The PDK used here is IHP SG13G2 with a modified .lib file: the timing, capacitance and power values were changed, while the .lef, .gds and wire RC files are unchanged. All results below are for the modified .lib, and differ from what the original PDK gives.

===== config.mk =====
export PLATFORM = ihp-sg13g2
export DESIGN_NAME = stc_timing_error_detector
export DESIGN_NICKNAME = d
export VERILOG_FILES = /design/src/rtl/stc_timing_error_detector_pkg.sv /design/src/rtl/stc_lock_detector.sv /design/src/rtl/stc_timing_error_detector.sv
export SDC_FILE = /design/constraint.sdc
export NUM_CORES = 2
export LEC_CHECK = 0
export BUFFER_PORTS_ARGS = -buffer_cell sg13g2_buf_2
export CAP_MARGIN = 20
export CORE_UTILIZATION = 65
export DETAILED_ROUTE_END_ITERATION = 7
export GPL_ROUTABILITY_DRIVEN = 0
export GPL_TIMING_DRIVEN = 0
export LIB_FILES = /design/modified/sg13g2_stdcell_typ_1p20V_25C.lib
export PLACE_DENSITY_LB_ADDON = 0.2
export SLEW_MARGIN = 10
export SYNTH_ARGS = -nofsm -noshare
export SYNTH_HDL_FRONTEND = slang
export SYNTH_SLANG_ARGS = --single-unit

===== constraint.sdc =====
create_clock -name clk -period 13.8 [get_ports clk]
set_input_delay 2.76 -clock clk [delete_from_list [all_inputs] [get_ports clk]]
set_output_delay 2.76 -clock clk [all_outputs]
set_load 0.01 [all_outputs]

===== src/rtl/stc_timing_error_detector_pkg.sv =====
// Shared widths, the sample phase type and the TED saturation helper
// used by the STC timing error detector and its lock detector.
package stc_timing_error_detector_pkg;

    localparam int SAMPLE_W  = 18;
    localparam int DIFF_W    = SAMPLE_W + 1;
    localparam int PROD_W    = SAMPLE_W + DIFF_W;
    localparam int ERR_SUM_W = PROD_W + 1;
    localparam int TED_SHIFT = 20;
    localparam int TED_W     = 16;
    localparam int ERR_W     = 9;
    localparam int CNT_W     = 8;

    typedef enum logic {
        PH_ONTIME = 1'b0,
        PH_MID    = 1'b1
    } phase_e;

    // The shifted value fits TED_W bits only when all bits above the TED sign bit
    // are copies of it; otherwise clamp toward the sign of the full sum.
    function automatic logic signed [TED_W-1:0] tedSaturate(input logic signed [ERR_SUM_W-1:0] errSum);
        logic signed [ERR_SUM_W-1:0] shifted;
        shifted = errSum >>> TED_SHIFT;
        if (shifted[ERR_SUM_W-1:TED_W-1] == '0 || shifted[ERR_SUM_W-1:TED_W-1] == '1)
            return shifted[TED_W-1:0];
        else if (shifted[ERR_SUM_W-1])
            return {1'b1, {(TED_W-1){1'b0}}};
        else
            return {1'b0, {(TED_W-1){1'b1}}};
    endfunction

endpackage


===== src/rtl/stc_lock_detector.sv =====
// Timing lock indicator: hysteresis on consecutive good/bad averaged
// timing-error dumps.
module stc_lock_detector
    import stc_timing_error_detector_pkg::*;
#(
    parameter int LOCK_TOL   = 4,
    parameter int LOCK_COUNT = 8
)(
    input  logic                    clk,
    input  logic                    reset,
    input  logic                    dumpEn,
    input  logic signed [ERR_W-1:0] dumpErr,
    output logic                    locked
);

    logic [CNT_W-1:0] goodCnt_q, goodCnt_d;
    logic [CNT_W-1:0] badCnt_q, badCnt_d;
    logic             locked_q, locked_d;
    logic [ERR_W:0]   errExt, errMag;
    logic             isGood;

    // One extra bit keeps |-256| representable.
    always_comb begin
        errExt    = {dumpErr[ERR_W-1], dumpErr};
        errMag    = dumpErr[ERR_W-1] ? (~errExt + (ERR_W+1)'(1)) : errExt;
        isGood    = errMag < (ERR_W+1)'(LOCK_TOL);
        goodCnt_d = goodCnt_q;
        badCnt_d  = badCnt_q;
        locked_d  = locked_q;
        if (dumpEn) begin
            if (isGood) begin
                goodCnt_d = (goodCnt_q == '1) ? goodCnt_q : goodCnt_q + CNT_W'(1);
                badCnt_d  = '0;
                if (goodCnt_d >= CNT_W'(LOCK_COUNT))
                    locked_d = 1'b1;
            end else begin
                badCnt_d  = (badCnt_q == '1) ? badCnt_q : badCnt_q + CNT_W'(1);
                goodCnt_d = '0;
                if (badCnt_d >= CNT_W'(LOCK_COUNT))
                    locked_d = 1'b0;
            end
        end
    end

    always_ff @(posedge clk or negedge reset) begin
        if (!reset) begin
            goodCnt_q <= '0;
            badCnt_q  <= '0;
            locked_q  <= 1'b0;
        end else begin
            goodCnt_q <= goodCnt_d;
            badCnt_q  <= badCnt_d;
            locked_q  <= locked_d;
        end
    end

    assign locked = locked_q;

endmodule


===== src/rtl/stc_timing_error_detector.sv =====
// Gardner timing error detector for the 2-samples/symbol STC stream: block-averaged
// sample-rate error for the resampler loop, on-time symbols and a lock flag.
module stc_timing_error_detector
    import stc_timing_error_detector_pkg::*;
#(
    parameter int AVG_LOG2   = 4,
    parameter int LOCK_TOL   = 4,
    parameter int LOCK_COUNT = 8
)(
    input  logic                       clk,
    input  logic                       reset,
    input  logic                       clkEn,
    input  logic signed [SAMPLE_W-1:0] iIn,
    input  logic signed [SAMPLE_W-1:0] qIn,
    output logic                       symEn,
    output logic signed [SAMPLE_W-1:0] iSym,
    output logic signed [SAMPLE_W-1:0] qSym,
    output logic                       sampleRateErrorEn,
    output logic signed [ERR_W-1:0]    sampleRateError,
    output logic                       locked
);

    localparam int ACC_W = TED_W + AVG_LOG2;

    phase_e                      phase_q;
    logic                        seenOn_q;
    logic                        symEn_q;
    logic                        capV_q, prodV_q, tedV_q;
    logic signed [SAMPLE_W-1:0]  prevOnI_q, prevOnQ_q, midI_q, midQ_q, curOnI_q, curOnQ_q;
    logic signed [DIFF_W-1:0]    diffI_d, diffQ_d;
    logic signed [PROD_W-1:0]    prodI_d, prodQ_d, prodI_q, prodQ_q;
    logic signed [ERR_SUM_W-1:0] errSum_d;
    logic signed [TED_W-1:0]     ted_q;
    logic signed [ACC_W-1:0]     acc_q, accNext_d;
    logic [AVG_LOG2-1:0]         symCnt_q;
    logic                        dumpEn_d;
    logic signed [ERR_W-1:0]     dumpErr_d;
    logic                        errEn_q;
    logic signed [ERR_W-1:0]     err_q;

    // Capture stage; an error token is only issued once a previous on-time sample exists.
    always_ff @(posedge clk or negedge reset) begin
        if (!reset) begin
            phase_q   <= PH_ONTIME;
            seenOn_q  <= 1'b0;
            symEn_q   <= 1'b0;
            capV_q    <= 1'b0;
            prevOnI_q <= '0;
            prevOnQ_q <= '0;
            midI_q    <= '0;
            midQ_q    <= '0;
            curOnI_q  <= '0;
            curOnQ_q  <= '0;
        end else begin
            symEn_q <= 1'b0;
            capV_q  <= 1'b0;
            if (clkEn) begin
                if (phase_q == PH_ONTIME) begin
                    prevOnI_q <= curOnI_q;
                    prevOnQ_q <= curOnQ_q;
                    curOnI_q  <= iIn;
                    curOnQ_q  <= qIn;
                    symEn_q   <= 1'b1;
                    seenOn_q  <= 1'b1;
                    capV_q    <= seenOn_q;
                    phase_q   <= PH_MID;
                end else begin
                    midI_q  <= iIn;
                    midQ_q  <= qIn;
                    phase_q <= PH_ONTIME;
                end
            end
        end
    end

    always_comb begin
        diffI_d  = DIFF_W'(prevOnI_q) - DIFF_W'(curOnI_q);
        diffQ_d  = DIFF_W'(prevOnQ_q) - DIFF_W'(curOnQ_q);
        prodI_d  = PROD_W'(midI_q) * PROD_W'(diffI_d);
        prodQ_d  = PROD_W'(midQ_q) * PROD_W'(diffQ_d);
        errSum_d = ERR_SUM_W'(prodI_q) + ERR_SUM_W'(prodQ_q);
    end

    always_ff @(posedge clk or negedge reset) begin
        if (!reset) begin
            prodV_q <= 1'b0;
            tedV_q  <= 1'b0;
            prodI_q <= '0;
            prodQ_q <= '0;
            ted_q   <= '0;
        end else begin
            prodV_q <= capV_q;
            tedV_q  <= prodV_q;
            if (capV_q) begin
                prodI_q <= prodI_d;
                prodQ_q <= prodQ_d;
            end
            if (prodV_q)
                ted_q <= tedSaturate(errSum_d);
        end
    end

    // The arithmetic shift by AVG_LOG2+7 leaves exactly the top ERR_W accumulator bits.
    always_comb begin
        accNext_d = acc_q + ACC_W'(ted_q);
        dumpEn_d  = tedV_q && (symCnt_q == '1);
        dumpErr_d = accNext_d[ACC_W-1 -: ERR_W];
    end

    always_ff @(posedge clk or negedge reset) begin
        if (!reset) begin
            acc_q    <= '0;
            symCnt_q <= '0;
            errEn_q  <= 1'b0;
            err_q    <= '0;
        end else begin
            errEn_q <= dumpEn_d;
            if (tedV_q) begin
                if (dumpEn_d) begin
                    acc_q    <= '0;
                    symCnt_q <= '0;
                    err_q    <= dumpErr_d;
                end else begin
                    acc_q    <= accNext_d;
                    symCnt_q <= symCnt_q + AVG_LOG2'(1);
                end
            end
        end
    end

    stc_lock_detector #(
        .LOCK_TOL   (LOCK_TOL),
        .LOCK_COUNT (LOCK_COUNT)
    ) u_lock (
        .clk     (clk),
        .reset   (reset),
        .dumpEn  (dumpEn_d),
        .dumpErr (dumpErr_d),
        .locked  (locked)
    );

    assign symEn             = symEn_q;
    assign iSym              = curOnI_q;
    assign qSym              = curOnQ_q;
    assign sampleRateErrorEn = errEn_q;
    assign sampleRateError   = err_q;

endmodule


===== ihp-sg13g2_excerpts/config.mk =====
# From ihp-sg13g2/config.mk (excerpt)
# The design's config.mk overrides what is set with ?=.
export DONT_USE_CELLS += \
sg13g2_lgcp_1 \
sg13g2_sighold \
sg13g2_slgcp_1 \
sg13g2_dfrbp_2
export IO_PLACER_V ?= Metal2
export IO_PLACER_H ?= Metal3
export CORE_MARGIN ?= 17.5
export PLACE_DENSITY ?= 0.65
export MIN_ROUTING_LAYER    ?= Metal2
export MAX_ROUTING_LAYER    ?= Metal5

===== ihp-sg13g2_excerpts/tech.lef =====
# From ihp-sg13g2/lef/sg13g2_tech.lef (excerpt)
LAYER Metal1
  TYPE ROUTING ;
  DIRECTION HORIZONTAL ;
  PITCH 0.42 ;
  WIDTH 0.16 ;
END Metal1
LAYER Metal2
  TYPE ROUTING ;
  DIRECTION VERTICAL ;
  PITCH 0.48 ;
  WIDTH 0.20 ;
END Metal2
LAYER Metal3
  TYPE ROUTING ;
  DIRECTION HORIZONTAL ;
  PITCH 0.42 ;
  WIDTH 0.20 ;
END Metal3
LAYER Metal4
  TYPE ROUTING ;
  DIRECTION VERTICAL ;
  PITCH 0.48 ;
  WIDTH 0.20 ;
END Metal4
LAYER Metal5
  TYPE ROUTING ;
  DIRECTION HORIZONTAL ;
  PITCH 0.42 ;
  WIDTH 0.20 ;
END Metal5
# From ihp-sg13g2/lef/sg13g2_stdcell.lef (excerpt)
SITE CoreSite
  CLASS CORE ;
  SIZE 0.48 BY 3.78 ;
END CoreSite

===== ihp-sg13g2_excerpts/setRC.tcl =====
# From ihp-sg13g2/setRC.tcl (excerpt)
# Resistance in kohm and capacitance in pF, per um of wire. Final timing uses extracted values instead.
set_layer_rc -layer Metal2 -resistance 2.53519E-03 -capacitance 1.69121E-04
set_layer_rc -layer Metal3 -resistance 1.54329E-03 -capacitance 1.82832E-04
set_layer_rc -layer Metal4 -resistance 6.31424E-04 -capacitance 1.66454E-04
set_layer_rc -layer Metal5 -resistance 6.84051E-04 -capacitance 8.57431E-05
set_wire_rc -signal -resistance 2.07259E-03 -capacitance 1.73072E-04
set_wire_rc -clock -resistance 2.48603E-03 -capacitance 1.44812E-04

===== ihp-sg13g2_excerpts/modified/cells.lib =====
/* Modified .lib (not the original IHP SG13G2 values) */
/* Excerpt of the modified library that the flow read. It holds, for a selection of cell families,
   the type with the most instances after synthesis. Some cells of the worst setup path after layout
   are included. Delay tables are given for some arcs of that path, cut to the rows and columns near
   its slews and loads. Of an arc's conditions, only those that set its delay on the path are kept.
   The other tables are samples, cut to their first index points. Other cells, attributes and tables
   are omitted. */
/* /design/modified/sg13g2_stdcell_typ_1p20V_25C.lib (modified) */
library (sg13g2_stdcell_typ_1p20V_25C) {
  delay_model : table_lookup;
  capacitive_load_unit (1,pf);
  leakage_power_unit : "1pW";
  time_unit : "1ns";
  voltage_unit : "1V";
  nom_voltage : 1.2;
  power_lut_template (POWER_7x7ds1) {
    variable_1 : input_transition_time;
    variable_2 : total_output_net_capacitance;
  }
  lu_table_template (TIMING_DELAY_7x7ds1) {
    variable_1 : input_net_transition;
    variable_2 : total_output_net_capacitance;
  }
  power_lut_template (passive_POWER_7x1ds1) {
    variable_1 : input_transition_time;
  }
  cell (sg13g2_a21oi_1) {
    area : 9.072;
    cell_leakage_power : 130.504;
    pin (Y) {
      direction : "output";
      function : "!((A1*A2)+B1)";
      max_capacitance : 0.3;
    }
    pin (A1) {
      direction : "input";
      capacitance : 0.00455102;
    }
    pin (A2) {
      direction : "input";
      capacitance : 0.00460473;
    }
    pin (B1) {
      direction : "input";
      capacitance : 0.00434622;
    }
  }
  cell (sg13g2_a221oi_1) {
    area : 14.5152;
    pin (Y) {
      direction : "output";
      function : "!((A1*A2)+(B1*B2)+C1)";
      max_capacitance : 0.3;
      timing () {
        related_pin : "B2";
        timing_sense : negative_unate;
        timing_type : combinational;
        when : "(A1 * !A2 * B1 * !C1)";
        cell_fall (TIMING_DELAY_7x7ds1) {
          index_1 ("0.0186, 0.0966");
          index_2 ("0.001, 0.0234, 0.039");
          values ( \
            "0.0399094, 0.115646, 0.167161", \
            "0.0640054, 0.145696, 0.197614" \
          );
        }
      }
    }
    pin (A1) {
      direction : "input";
      capacitance : 0.00447949;
    }
    pin (A2) {
      direction : "input";
      capacitance : 0.00453373;
    }
    pin (B1) {
      direction : "input";
      capacitance : 0.00441604;
    }
    pin (B2) {
      direction : "input";
      capacitance : 0.00456109;
    }
    pin (C1) {
      direction : "input";
      capacitance : 0.00431241;
    }
  }
  cell (sg13g2_and2_1) {
    area : 9.072;
    cell_leakage_power : 172.013;
    pin (X) {
      direction : "output";
      function : "(A*B)";
      max_capacitance : 0.3;
      timing () {
        related_pin : "A";
        timing_sense : positive_unate;
        timing_type : combinational;
        cell_rise (TIMING_DELAY_7x7ds1) {
          index_1 ("0.0186, 0.0966, 0.174");
          index_2 ("0.001, 0.0234");
          values ( \
            "0.0676235, 0.137784", \
            "0.100457, 0.17161", \
            "0.122003, 0.193999" \
          );
        }
      }
    }
    pin (A) {
      direction : "input";
      capacitance : 0.00391554;
    }
    pin (B) {
      direction : "input";
      capacitance : 0.00390562;
    }
  }
  cell (sg13g2_buf_1) {
    area : 7.2576;
    cell_leakage_power : 121.349;
    pin (X) {
      direction : "output";
      function : "A";
      max_capacitance : 0.3;
    }
    pin (A) {
      direction : "input";
      capacitance : 0.00239919;
    }
  }
  cell (sg13g2_buf_4) {
    area : 14.5152;
    pin (X) {
      direction : "output";
      function : "A";
      max_capacitance : 1.2;
      timing () {
        related_pin : "A";
        timing_sense : positive_unate;
        timing_type : combinational;
        cell_rise (TIMING_DELAY_7x7ds1) {
          index_1 ("0.0186, 0.0966");
          index_2 ("0.001, 0.0936");
          values ( \
            "0.0630678, 0.13036", \
            "0.10018, 0.168525" \
          );
        }
      }
    }
    pin (A) {
      direction : "input";
      capacitance : 0.00392428;
    }
  }
  cell (sg13g2_dfrbpq_1) {
    area : 48.9888;
    cell_leakage_power : 648.355;
    pin (Q) {
      direction : "output";
      function : "IQ";
      max_capacitance : 0.3;
      timing () {
        related_pin : "CLK";
        timing_sense : non_unate;
        timing_type : rising_edge;
        cell_rise (TIMING_DELAY_7x7ds1) {
          index_1 ("0.0186, 0.0966");
          index_2 ("0.001, 0.0234");
          values ( \
            "0.140681, 0.1994", \
            "0.174495, 0.233732" \
          );
        }
      }
    }
    pin (CLK) {
      direction : "input";
      capacitance : 0.00376676;
      internal_power () {
        rise_power (passive_POWER_7x1ds1) {
          index_1 ("0.0186, 0.0966, 0.174");
          values ( \
            "0.00872697, 0.0084218, 0.00844265" \
          );
        }
      }
    }
    pin (D) {
      direction : "input";
      capacitance : 0.00193068;
    }
    pin (RESET_B) {
      direction : "input";
      capacitance : 0.00691786;
    }
    ff (IQ,IQN) {
      clear : "RESET_B'";
      clocked_on : "CLK";
      next_state : "D";
    }
  }
  cell (sg13g2_inv_1) {
    area : 5.4432;
    cell_leakage_power : 133.567;
    pin (Y) {
      direction : "output";
      function : "!(A)";
      max_capacitance : 0.3;
      timing () {
        related_pin : "A";
        timing_sense : negative_unate;
        timing_type : combinational;
        cell_rise (TIMING_DELAY_7x7ds1) {
          index_1 ("0.0186, 0.0966");
          index_2 ("0.001, 0.0234, 0.039");
          values ( \
            "0.01748, 0.0721624, 0.108916", \
            "0.0338584, 0.108272, 0.146491" \
          );
        }
      }
    }
    pin (A) {
      direction : "input";
      capacitance : 0.00329757;
    }
  }
  cell (sg13g2_mux2_1) {
    area : 18.144;
    cell_leakage_power : 399.069;
    pin (X) {
      direction : "output";
      function : "(!S*A0)+(S*A1)";
      max_capacitance : 0.3;
      timing () {
        related_pin : "A0";
        timing_sense : positive_unate;
        timing_type : combinational;
        cell_rise (TIMING_DELAY_7x7ds1) {
          index_1 ("0.0186, 0.0966, 0.174");
          index_2 ("0.001, 0.0234, 0.039");
          values ( \
            "0.0419918, 0.0795274, 0.103121", \
            "0.0608677, 0.0985802, 0.122225", \
            "0.0737127, 0.1119, 0.135621" \
          );
        }
      }
    }
    pin (A0) {
      direction : "input";
      capacitance : 0.00305861;
    }
    pin (A1) {
      direction : "input";
      capacitance : 0.00317307;
    }
    pin (S) {
      direction : "input";
      capacitance : 0.00555534;
    }
  }
  cell (sg13g2_nand2_1) {
    area : 7.2576;
    cell_leakage_power : 101.557;
    pin (Y) {
      direction : "output";
      function : "!(A*B)";
      max_capacitance : 0.3;
      internal_power () {
        related_pin : "B";
        rise_power (POWER_7x7ds1) {
          index_1 ("0.0186, 0.0966");
          index_2 ("0.001, 0.0234");
          values ( \
            "0.0013427, 0.00144426", \
            "0.0012377, 0.00135056" \
          );
        }
      }
    }
    pin (A) {
      direction : "input";
      capacitance : 0.00331882;
    }
    pin (B) {
      direction : "input";
      capacitance : 0.00342484;
    }
  }
  cell (sg13g2_nand2b_1) {
    area : 9.072;
    pin (Y) {
      direction : "output";
      function : "!(!A_N*B)";
      max_capacitance : 0.3;
      timing () {
        related_pin : "A_N";
        timing_sense : positive_unate;
        timing_type : combinational;
        cell_rise (TIMING_DELAY_7x7ds1) {
          index_1 ("0.0186, 0.0966");
          index_2 ("0.001, 0.0234");
          values ( \
            "0.0270867, 0.0611328", \
            "0.0444294, 0.0787722" \
          );
        }
      }
    }
    pin (A_N) {
      direction : "input";
      capacitance : 0.00257851;
    }
    pin (B) {
      direction : "input";
      capacitance : 0.00347918;
    }
  }
  cell (sg13g2_nor2_1) {
    area : 7.2576;
    cell_leakage_power : 90.3866;
    pin (Y) {
      direction : "output";
      function : "!(A+B)";
      max_capacitance : 0.3;
      timing () {
        related_pin : "A";
        timing_sense : negative_unate;
        timing_type : combinational;
        cell_rise (TIMING_DELAY_7x7ds1) {
          index_1 ("0.0186, 0.0966");
          index_2 ("0.001, 0.0234");
          values ( \
            "0.0264272, 0.108938", \
            "0.0413347, 0.128545" \
          );
        }
      }
    }
    pin (A) {
      direction : "input";
      capacitance : 0.00307109;
    }
    pin (B) {
      direction : "input";
      capacitance : 0.00294825;
    }
  }
  cell (sg13g2_o21ai_1) {
    area : 9.072;
    cell_leakage_power : 160.833;
    pin (Y) {
      direction : "output";
      function : "!((A1+A2)*B1)";
      max_capacitance : 0.3;
      timing () {
        related_pin : "B1";
        timing_sense : negative_unate;
        timing_type : combinational;
        when : "(!A1 * A2)";
        cell_rise (TIMING_DELAY_7x7ds1) {
          index_1 ("0.0186, 0.0966");
          index_2 ("0.001, 0.0234");
          values ( \
            "0.0233281, 0.0924381", \
            "0.0444929, 0.131058" \
          );
        }
      }
    }
    pin (A1) {
      direction : "input";
      capacitance : 0.00380985;
    }
    pin (A2) {
      direction : "input";
      capacitance : 0.00377488;
    }
    pin (B1) {
      direction : "input";
      capacitance : 0.00362688;
    }
  }
  cell (sg13g2_or2_1) {
    area : 9.072;
    cell_leakage_power : 171.194;
    pin (X) {
      direction : "output";
      function : "(A+B)";
      max_capacitance : 0.3;
      timing () {
        related_pin : "A";
        timing_sense : positive_unate;
        timing_type : combinational;
        cell_rise (TIMING_DELAY_7x7ds1) {
          index_1 ("0.0186, 0.0966, 0.174");
          index_2 ("0.001, 0.0234, 0.039");
          values ( \
            "0.0462207, 0.10032, 0.135935", \
            "0.0766949, 0.131223, 0.166881", \
            "0.0963475, 0.151588, 0.187213" \
          );
        }
      }
    }
    pin (A) {
      direction : "input";
      capacitance : 0.00246875;
    }
    pin (B) {
      direction : "input";
      capacitance : 0.00229712;
    }
  }
  cell (sg13g2_xnor2_1) {
    area : 14.5152;
    cell_leakage_power : 264.883;
    pin (Y) {
      direction : "output";
      function : "!(A^B)";
      max_capacitance : 0.3;
      internal_power () {
        related_pin : "B";
        rise_power (POWER_7x7ds1) {
          index_1 ("0.0186, 0.0966, 0.174");
          index_2 ("0.001, 0.0234");
          values ( \
            "0.0046137, 0.00459453", \
            "0.00441813, 0.00450957", \
            "0.00442137, 0.00451765" \
          );
        }
      }
    }
    pin (A) {
      direction : "input";
      capacitance : 0.00730833;
    }
    pin (B) {
      direction : "input";
      capacitance : 0.0066148;
    }
  }
  cell (sg13g2_xor2_1) {
    area : 14.5152;
    pin (X) {
      direction : "output";
      function : "(A^B)";
      max_capacitance : 0.3;
      timing () {
        related_pin : "A";
        timing_sense : positive_unate;
        timing_type : combinational;
        when : "!B";
        cell_rise (TIMING_DELAY_7x7ds1) {
          index_1 ("0.0966, 0.174");
          index_2 ("0.0234, 0.039, 0.0648, 0.108");
          values ( \
            "0.224901, 0.309229, 0.447895, 0.679832", \
            "0.24748, 0.331642, 0.470457, 0.702597" \
          );
        }
      }
    }
    pin (A) {
      direction : "input";
      capacitance : 0.00746885;
    }
    pin (B) {
      direction : "input";
      capacitance : 0.00667629;
    }
  }
}

(results with the modified .lib)
Cells and area after synthesis, for the excerpt's cell types
{"cell": "nand2_1", "count": 1187, "total_area_um2": 8614.8}
{"cell": "xnor2_1", "count": 1093, "total_area_um2": 15865.1}
{"cell": "o21ai_1", "count": 859, "total_area_um2": 7792.8}
{"cell": "buf_1", "count": 768, "total_area_um2": 5573.8}
{"cell": "nor2_1", "count": 698, "total_area_um2": 5065.8}
{"cell": "a21oi_1", "count": 557, "total_area_um2": 5053.1}
{"cell": "xor2_1", "count": 372, "total_area_um2": 5399.7}
{"cell": "dfrbpq_1", "count": 253, "total_area_um2": 12394.2}
{"cell": "inv_1", "count": 249, "total_area_um2": 1355.4}
{"cell": "nand2b_1", "count": 207, "total_area_um2": 1877.9}
{"cell": "and2_1", "count": 194, "total_area_um2": 1760.0}
{"cell": "mux2_1", "count": 180, "total_area_um2": 3265.9}
{"cell": "or2_1", "count": 143, "total_area_um2": 1297.3}
{"cell": "a221oi_1", "count": 137, "total_area_um2": 1988.6}
{"cell": "buf_4", "count": 46, "total_area_um2": 667.7}
{"cell": "other types (21)", "count": 1398, "total_area_um2": 15127.0}
{"cell": "total", "count": 8341, "total_area_um2": 93099.0}

Worst setup path after layout, arc by arc
Extracted parasitics: loads include the wires, and delays are computed at the effective capacitance, not at the whole load.
{"block": "layout_path_start", "kind": "register to register", "launch_clk_at_ns": 0.2574}
{"cell": "dfrbpq_1", "pins": "CLK->Q", "edges": "rise->rise", "wire_delay_in_ns": 0.0000, "in_slew_ns": 0.0299, "fanout": 2, "load_cap_pF": 0.0106, "arc_delay_ns": 0.1708}
{"cell": "buf_4", "pins": "A->X", "edges": "rise->rise", "wire_delay_in_ns": 0.0001, "in_slew_ns": 0.0472, "fanout": 6, "load_cap_pF": 0.0344, "arc_delay_ns": 0.1007}
{"cell": "nand2b_1", "pins": "A_N->Y", "edges": "rise->rise", "wire_delay_in_ns": 0.0007, "in_slew_ns": 0.0445, "fanout": 1, "load_cap_pF": 0.0034, "arc_delay_ns": 0.0365}
{"cell": "buf_2", "pins": "A->X", "edges": "rise->rise", "wire_delay_in_ns": 0.0000, "in_slew_ns": 0.0172, "fanout": 3, "load_cap_pF": 0.0170, "arc_delay_ns": 0.0711}
{"cell": "buf_4", "pins": "A->X", "edges": "rise->rise", "wire_delay_in_ns": 0.0001, "in_slew_ns": 0.0397, "fanout": 3, "load_cap_pF": 0.0213, "arc_delay_ns": 0.0879}
{"cell": "buf_1", "pins": "A->X", "edges": "rise->rise", "wire_delay_in_ns": 0.0001, "in_slew_ns": 0.0338, "fanout": 8, "load_cap_pF": 0.0579, "arc_delay_ns": 0.1937}
{"cell": "a21o_1", "pins": "A1->X", "edges": "rise->rise", "wire_delay_in_ns": 0.0010, "in_slew_ns": 0.2137, "fanout": 1, "load_cap_pF": 0.0047, "arc_delay_ns": 0.1309}
{"cell": "buf_2", "pins": "A->X", "edges": "rise->rise", "wire_delay_in_ns": 0.0000, "in_slew_ns": 0.0312, "fanout": 2, "load_cap_pF": 0.0186, "arc_delay_ns": 0.0792}
{"cell": "buf_1", "pins": "A->X", "edges": "rise->rise", "wire_delay_in_ns": 0.0002, "in_slew_ns": 0.0428, "fanout": 8, "load_cap_pF": 0.0694, "arc_delay_ns": 0.2248}
{"cell": "a21o_2", "pins": "A1->X", "edges": "rise->rise", "wire_delay_in_ns": 0.0028, "in_slew_ns": 0.2547, "fanout": 1, "load_cap_pF": 0.0098, "arc_delay_ns": 0.1501}
{"cell": "buf_8", "pins": "A->X", "edges": "rise->rise", "wire_delay_in_ns": 0.0000, "in_slew_ns": 0.0356, "fanout": 3, "load_cap_pF": 0.0241, "arc_delay_ns": 0.0650}
{"cell": "buf_1", "pins": "A->X", "edges": "rise->rise", "wire_delay_in_ns": 0.0001, "in_slew_ns": 0.0229, "fanout": 8, "load_cap_pF": 0.0596, "arc_delay_ns": 0.1936}
{"cell": "[... 29 more ...]"}
{"cell": "a21o_1", "pins": "A2->X", "edges": "rise->rise", "wire_delay_in_ns": 0.0002, "in_slew_ns": 0.0607, "fanout": 1, "load_cap_pF": 0.0066, "arc_delay_ns": 0.0961}
{"cell": "a221oi_1", "pins": "B2->Y", "edges": "rise->fall", "wire_delay_in_ns": 0.0001, "in_slew_ns": 0.0345, "fanout": 3, "load_cap_pF": 0.0171, "arc_delay_ns": 0.1000}
{"cell": "o21ai_1", "pins": "A1->Y", "edges": "fall->rise", "wire_delay_in_ns": 0.0003, "in_slew_ns": 0.1308, "fanout": 1, "load_cap_pF": 0.0108, "arc_delay_ns": 0.1559}
{"cell": "a21oi_2", "pins": "A2->Y", "edges": "rise->fall", "wire_delay_in_ns": 0.0001, "in_slew_ns": 0.1270, "fanout": 4, "load_cap_pF": 0.0213, "arc_delay_ns": 0.1002}
{"cell": "o21ai_1", "pins": "A1->Y", "edges": "fall->rise", "wire_delay_in_ns": 0.0004, "in_slew_ns": 0.0725, "fanout": 2, "load_cap_pF": 0.0149, "arc_delay_ns": 0.1648}
{"cell": "a21oi_1", "pins": "A1->Y", "edges": "rise->fall", "wire_delay_in_ns": 0.0003, "in_slew_ns": 0.1572, "fanout": 1, "load_cap_pF": 0.0074, "arc_delay_ns": 0.0942}
{"cell": "o21ai_1", "pins": "A1->Y", "edges": "fall->rise", "wire_delay_in_ns": 0.0001, "in_slew_ns": 0.0656, "fanout": 2, "load_cap_pF": 0.0190, "arc_delay_ns": 0.1880}
{"cell": "nand3_1", "pins": "A->Y", "edges": "rise->fall", "wire_delay_in_ns": 0.0004, "in_slew_ns": 0.1914, "fanout": 2, "load_cap_pF": 0.0116, "arc_delay_ns": 0.0877}
{"cell": "a21oi_1", "pins": "A1->Y", "edges": "fall->rise", "wire_delay_in_ns": 0.0001, "in_slew_ns": 0.0722, "fanout": 2, "load_cap_pF": 0.0156, "arc_delay_ns": 0.1225}
{"cell": "xor2_1", "pins": "A->X", "edges": "rise->rise", "wire_delay_in_ns": 0.0001, "in_slew_ns": 0.1237, "fanout": 1, "load_cap_pF": 0.0563, "arc_delay_ns": 0.4079}
{"cell": "nand2_1", "pins": "B->Y", "edges": "rise->fall", "wire_delay_in_ns": 0.0045, "in_slew_ns": 0.4482, "fanout": 1, "load_cap_pF": 0.0100, "arc_delay_ns": 0.0895}
{"cell": "o21ai_1", "pins": "B1->Y", "edges": "fall->rise", "wire_delay_in_ns": 0.0002, "in_slew_ns": 0.0620, "fanout": 1, "load_cap_pF": 0.0057, "arc_delay_ns": 0.0515}
{"block": "layout_capture", "arrival_time_ns": 7.4471, "t_required_ns": 13.9156, "path_slack_ns": 6.4686}

(results with the modified .lib)
==> summary.txt <==
Floorplanning
  • Die X: 413 µm
  • # Taps: 0
  • DIE AREA: ~0.17 mm²
  • Initial Util: about 66%
  • I/O pin count: a little under 90
  • Core Area: 0.141 mm²
  • Rows: a little under 100
  • Die height: about 410 µm

Critical path
  • Largest stage delay, worst path: 0.41 ns
  • Buffer and inverter count on the worst path: 17
  • CP Launch Type: flip-flop
  • Setup crit end kind: flip-flop
  • Crit path arrival time: 7.45 ns
  • Critical Path Fanout Max: 8
  • Cell family with most CP delay: buffers and inverters
  • CP max stage cell: xor2_1
  • Worst setup path category: reg -> reg
  • Worst path most repeated cell: buf_1
  • Critical Path RT: ~14 ns

STA
  • RSZ-0062 raised after global routing: no
  • Setup Skew: about 0.025 ns
  • Slew HR: a little over two thirds
  • Setup TNS: 0 ns
  • Final hold vios: 0
  • Setup Viol. Count Final: 0
  • Tcrit/Tclk final: 53.1%
  • Max frequency: approximately 0.14 GHz
  • Final max-slew violation count: 0
  • Tmin final: 7.33 ns
  • Tightest Pin Transition: around 0.74 ns
  • Max-fanout violation count: 1

Clocking
  • Clock Path Buffers: 3
  • H-tree depth: 3
  • Clk sink count: approximately 250
  • CTS buffer count: between 40 and 50
  • Post-CTS Resized: 0
  • Hold Buf Count CTS: 0
  • Clock Tree Root: buf_16
  • Worst skew pair latency: 0.26 ns
  • Clock-pin transition on the worst setup and hold timing paths: 0.03 ns
  • CTS tree: done
  • Total setup buffers inserted after CTS: 0

GRT
  • Total GRT Usage: a little under a fifth
  • Global route overflow: 0
  • Vias in the first global route: ~54000
  • First-pass GRT wire length: ~380 mm
  • Largest net degree at the start of global routing: 9
  • Initial antenna violation count: 3

Synth
  • Ranking of synthesized cells by area: xnor2_1, dfrbpq_1, nand2_1
  • Post-synth top flop: dfrbpq_1
  • Post-Synthesis Cell Area: approximately 0.093 mm²
  • Post-synth cell types: 36
  • Synth Register Bits: roughly 250
  • Syn Nets: about 8400
  • Gate Count Post-Synth: approximately 8300
  • Avg Cell Area, Syn: around 11 µm²
  • Syn. warnings: 1
  • Register area share after synthesis: a little over an eighth
  • Biggest area consumer among synthesized cells: xnor2_1
  • Area share of the largest cell type after synthesis: 17.0%

Finish
  • Area occupied by multi-input gates: ~0.072 mm²
  • Flip-flop and latch area: roughly 0.012 mm²
  • Share of layout cells above drive strength 1: approximately 3.7%
  • Layout Area Growth over Synthesis: 5.82%
  • # fillers: ~7500
  • Fin nets: about 8900
  • Finished Cell Area: roughly 0.099 mm²

Flow run
  • Max Cap Violations: 0

Place
  • DP Area: 0.0966 mm²
  • Detailed placement HPWL: roughly 210 mm
  • PortBufs: 86

Routing
  • Post-route ant nets: 0
  • Via count: around 60000
  • Via density: approximately 6.7
  • DR WL/cell: around 29 µm
  • TritonRoute pass-1 iters: 6
  • Total wire length: about 250 mm
  • DRC Markers: 0
  • Drt initial violations: between 5000 and 6000

Run status
  • Failing checks: fanout limit
  • Outcome: finished with violations

Min path
  • HP Class: reg -> reg
[path summary, 6_finish.rpt]
| check | startpoint | end | slack, ns | cells past startpoint |
|---|---|---|---|---|
| max reg2reg | qSym[2] | prodQ_q[34] | 6.47 | 52 |
| min in group asynchronous | reset | midI_q[5] | 3.20 | 3 |
| max | qSym[2] | prodQ_q[34] | 6.47 | 52 |
| min | prodV_q | tedV_q | 0.21 | 0 |
| max in group asynchronous | reset | midQ_q[10] | 9.68 | 6 |
| min reg2reg | prodV_q | tedV_q | 0.21 | 0 |
[layout by cell type, fill, tap and decap left out]
| cell type | Yosys | final |
|---|---|---|
| nand2_1 | 1187 | 1187 |
| buf_1 | 768 | 1142 |
| xnor2_1 | 1093 | 1093 |
| o21ai_1 | 859 | 859 |
| nor2_1 | 698 | 698 |
| a21oi_1 | 557 | 557 |
| xor2_1 | 372 | 372 |
| dfrbpq_1 | 253 | 253 |
| inv_1 | 249 | 249 |
| nand3_1 | 242 | 242 |
| a21o_1 | 216 | 216 |
| nand2b_1 | 207 | 207 |
| and2_1 | 194 | 194 |
| buf_2 | 105 | 191 |
| mux2_1 | 180 | 180 |
| nor2b_1 | 163 | 163 |
| nor3_1 | 159 | 159 |
| or2_1 | 143 | 143 |
| a221oi_1 | 137 | 137 |
| a22oi_1 | 136 | 136 |
| nand4_1 | 87 | 87 |
| nor4_1 | 70 | 70 |
| and3_1 | 59 | 59 |
| buf_4 | 46 | 47 |
| or3_1 | 46 | 46 |
| buf_16 | 0 | 41 |
| nand3b_1 | 26 | 26 |
| or4_1 | 26 | 26 |
| buf_8 | 21 | 22 |
| and4_1 | 20 | 20 |
| a21oi_2 | 13 | 13 |
| antennanp | 0 | 5 |
| nor3_2 | 3 | 3 |
| inv_2 | 2 | 2 |
| nand2b_2 | 1 | 1 |
| nand2_2 | 1 | 1 |
| nor2_2 | 1 | 1 |
| a21o_2 | 1 | 1 |
[registers in the layout, indices dropped and copies added, names as in the netlist, 4 cells and up]
register	flops
prevOnQ_q	18
sampleRateError	9
symCnt_q	4
u_lock.badCnt_q	8
prodQ_q	36
prodI_q	36
ted_q	16
u_lock.goodCnt_q	8
acc_q	20
midI_q	18
qSym	18
iSym	18
prevOnI_q	18
midQ_q	18
[kinds of logic (layout without fill, tap and decap cells)]
| group | count (synthesis) | after routing | share of synthesized area [%] |
|---|---|---|---|
| AOI/OAI and AO/OA | 1919 | 1919 | 20.7 |
| other | 0 | 5 | 0 |
| buffers and inverters | 1191 | 1694 | 9.73 |
| DFF | 253 | 253 | 13.3 |
| and+or+nand+nor | 3333 | 3333 | 29.9 |
| muxes | 180 | 180 | 3.51 |
| xor gates and xnor gates | 1465 | 1465 | 22.8 |
[synth_stat cells, types with 59 or more instances]
master and n:
xor2_1 372, xnor2_1 1093, nor4_1 70, a221oi_1 137, nand3_1 242, a21o_1 216
buf_1 768, and3_1 59, inv_1 249, nand2_1 1187, and2_1 194, nor2_1 698
nand4_1 87, a21oi_1 557, dfrbpq_1 253, nor3_1 159, o21ai_1 859, nand2b_1 207
mux2_1 180, nor2b_1 163, a22oi_1 136, buf_2 105, or2_1 143
[layout make-up]
type,instances,area share [%]
multi-input combinational,6897,72.7
sequential,253,12.6
buffer,940,7.80
timing repair buffer,460,3.55
clock buffer,43,1.93
inverter,251,1.39
antenna,5,0.0276
[metrics by stage]
| step | worst slack (ns) | util (%) | instances | hold slack [ns] |
|---|---|---|---|---|
| 2_1_floorplan | 8.79 | - | 8341 | 0.173 |
| 3_3_place_gp | 7.08 | 66.4 | 8427 | 0.185 |
| 3_5_place_dp | 6.68 | 68.3 | 8801 | 0.198 |
| 4_1_cts | 6.60 | 69.7 | 8844 | 0.211 |
| 5_1_grt | 6.06 | 69.7 | 8846 | 0.218 |
| 6_report | 6.47 | 69.7 | 8849 | 0.208 |
[metal layers]
metal   global-route usage, %  up-vias  share of wire (%)  routed length, µm
Metal1                      -    28700                  -                  -
Metal2                   40.6    26600                 42             105000
Metal5                  0.840        -                2.3               5810
Metal3                   30.4     3957                 44             112000
Metal4                   2.99      385                 12              30200
Power is not shown: default switching activity piles up to over one toggle a cycle in this logic, so the estimate is an artifact.
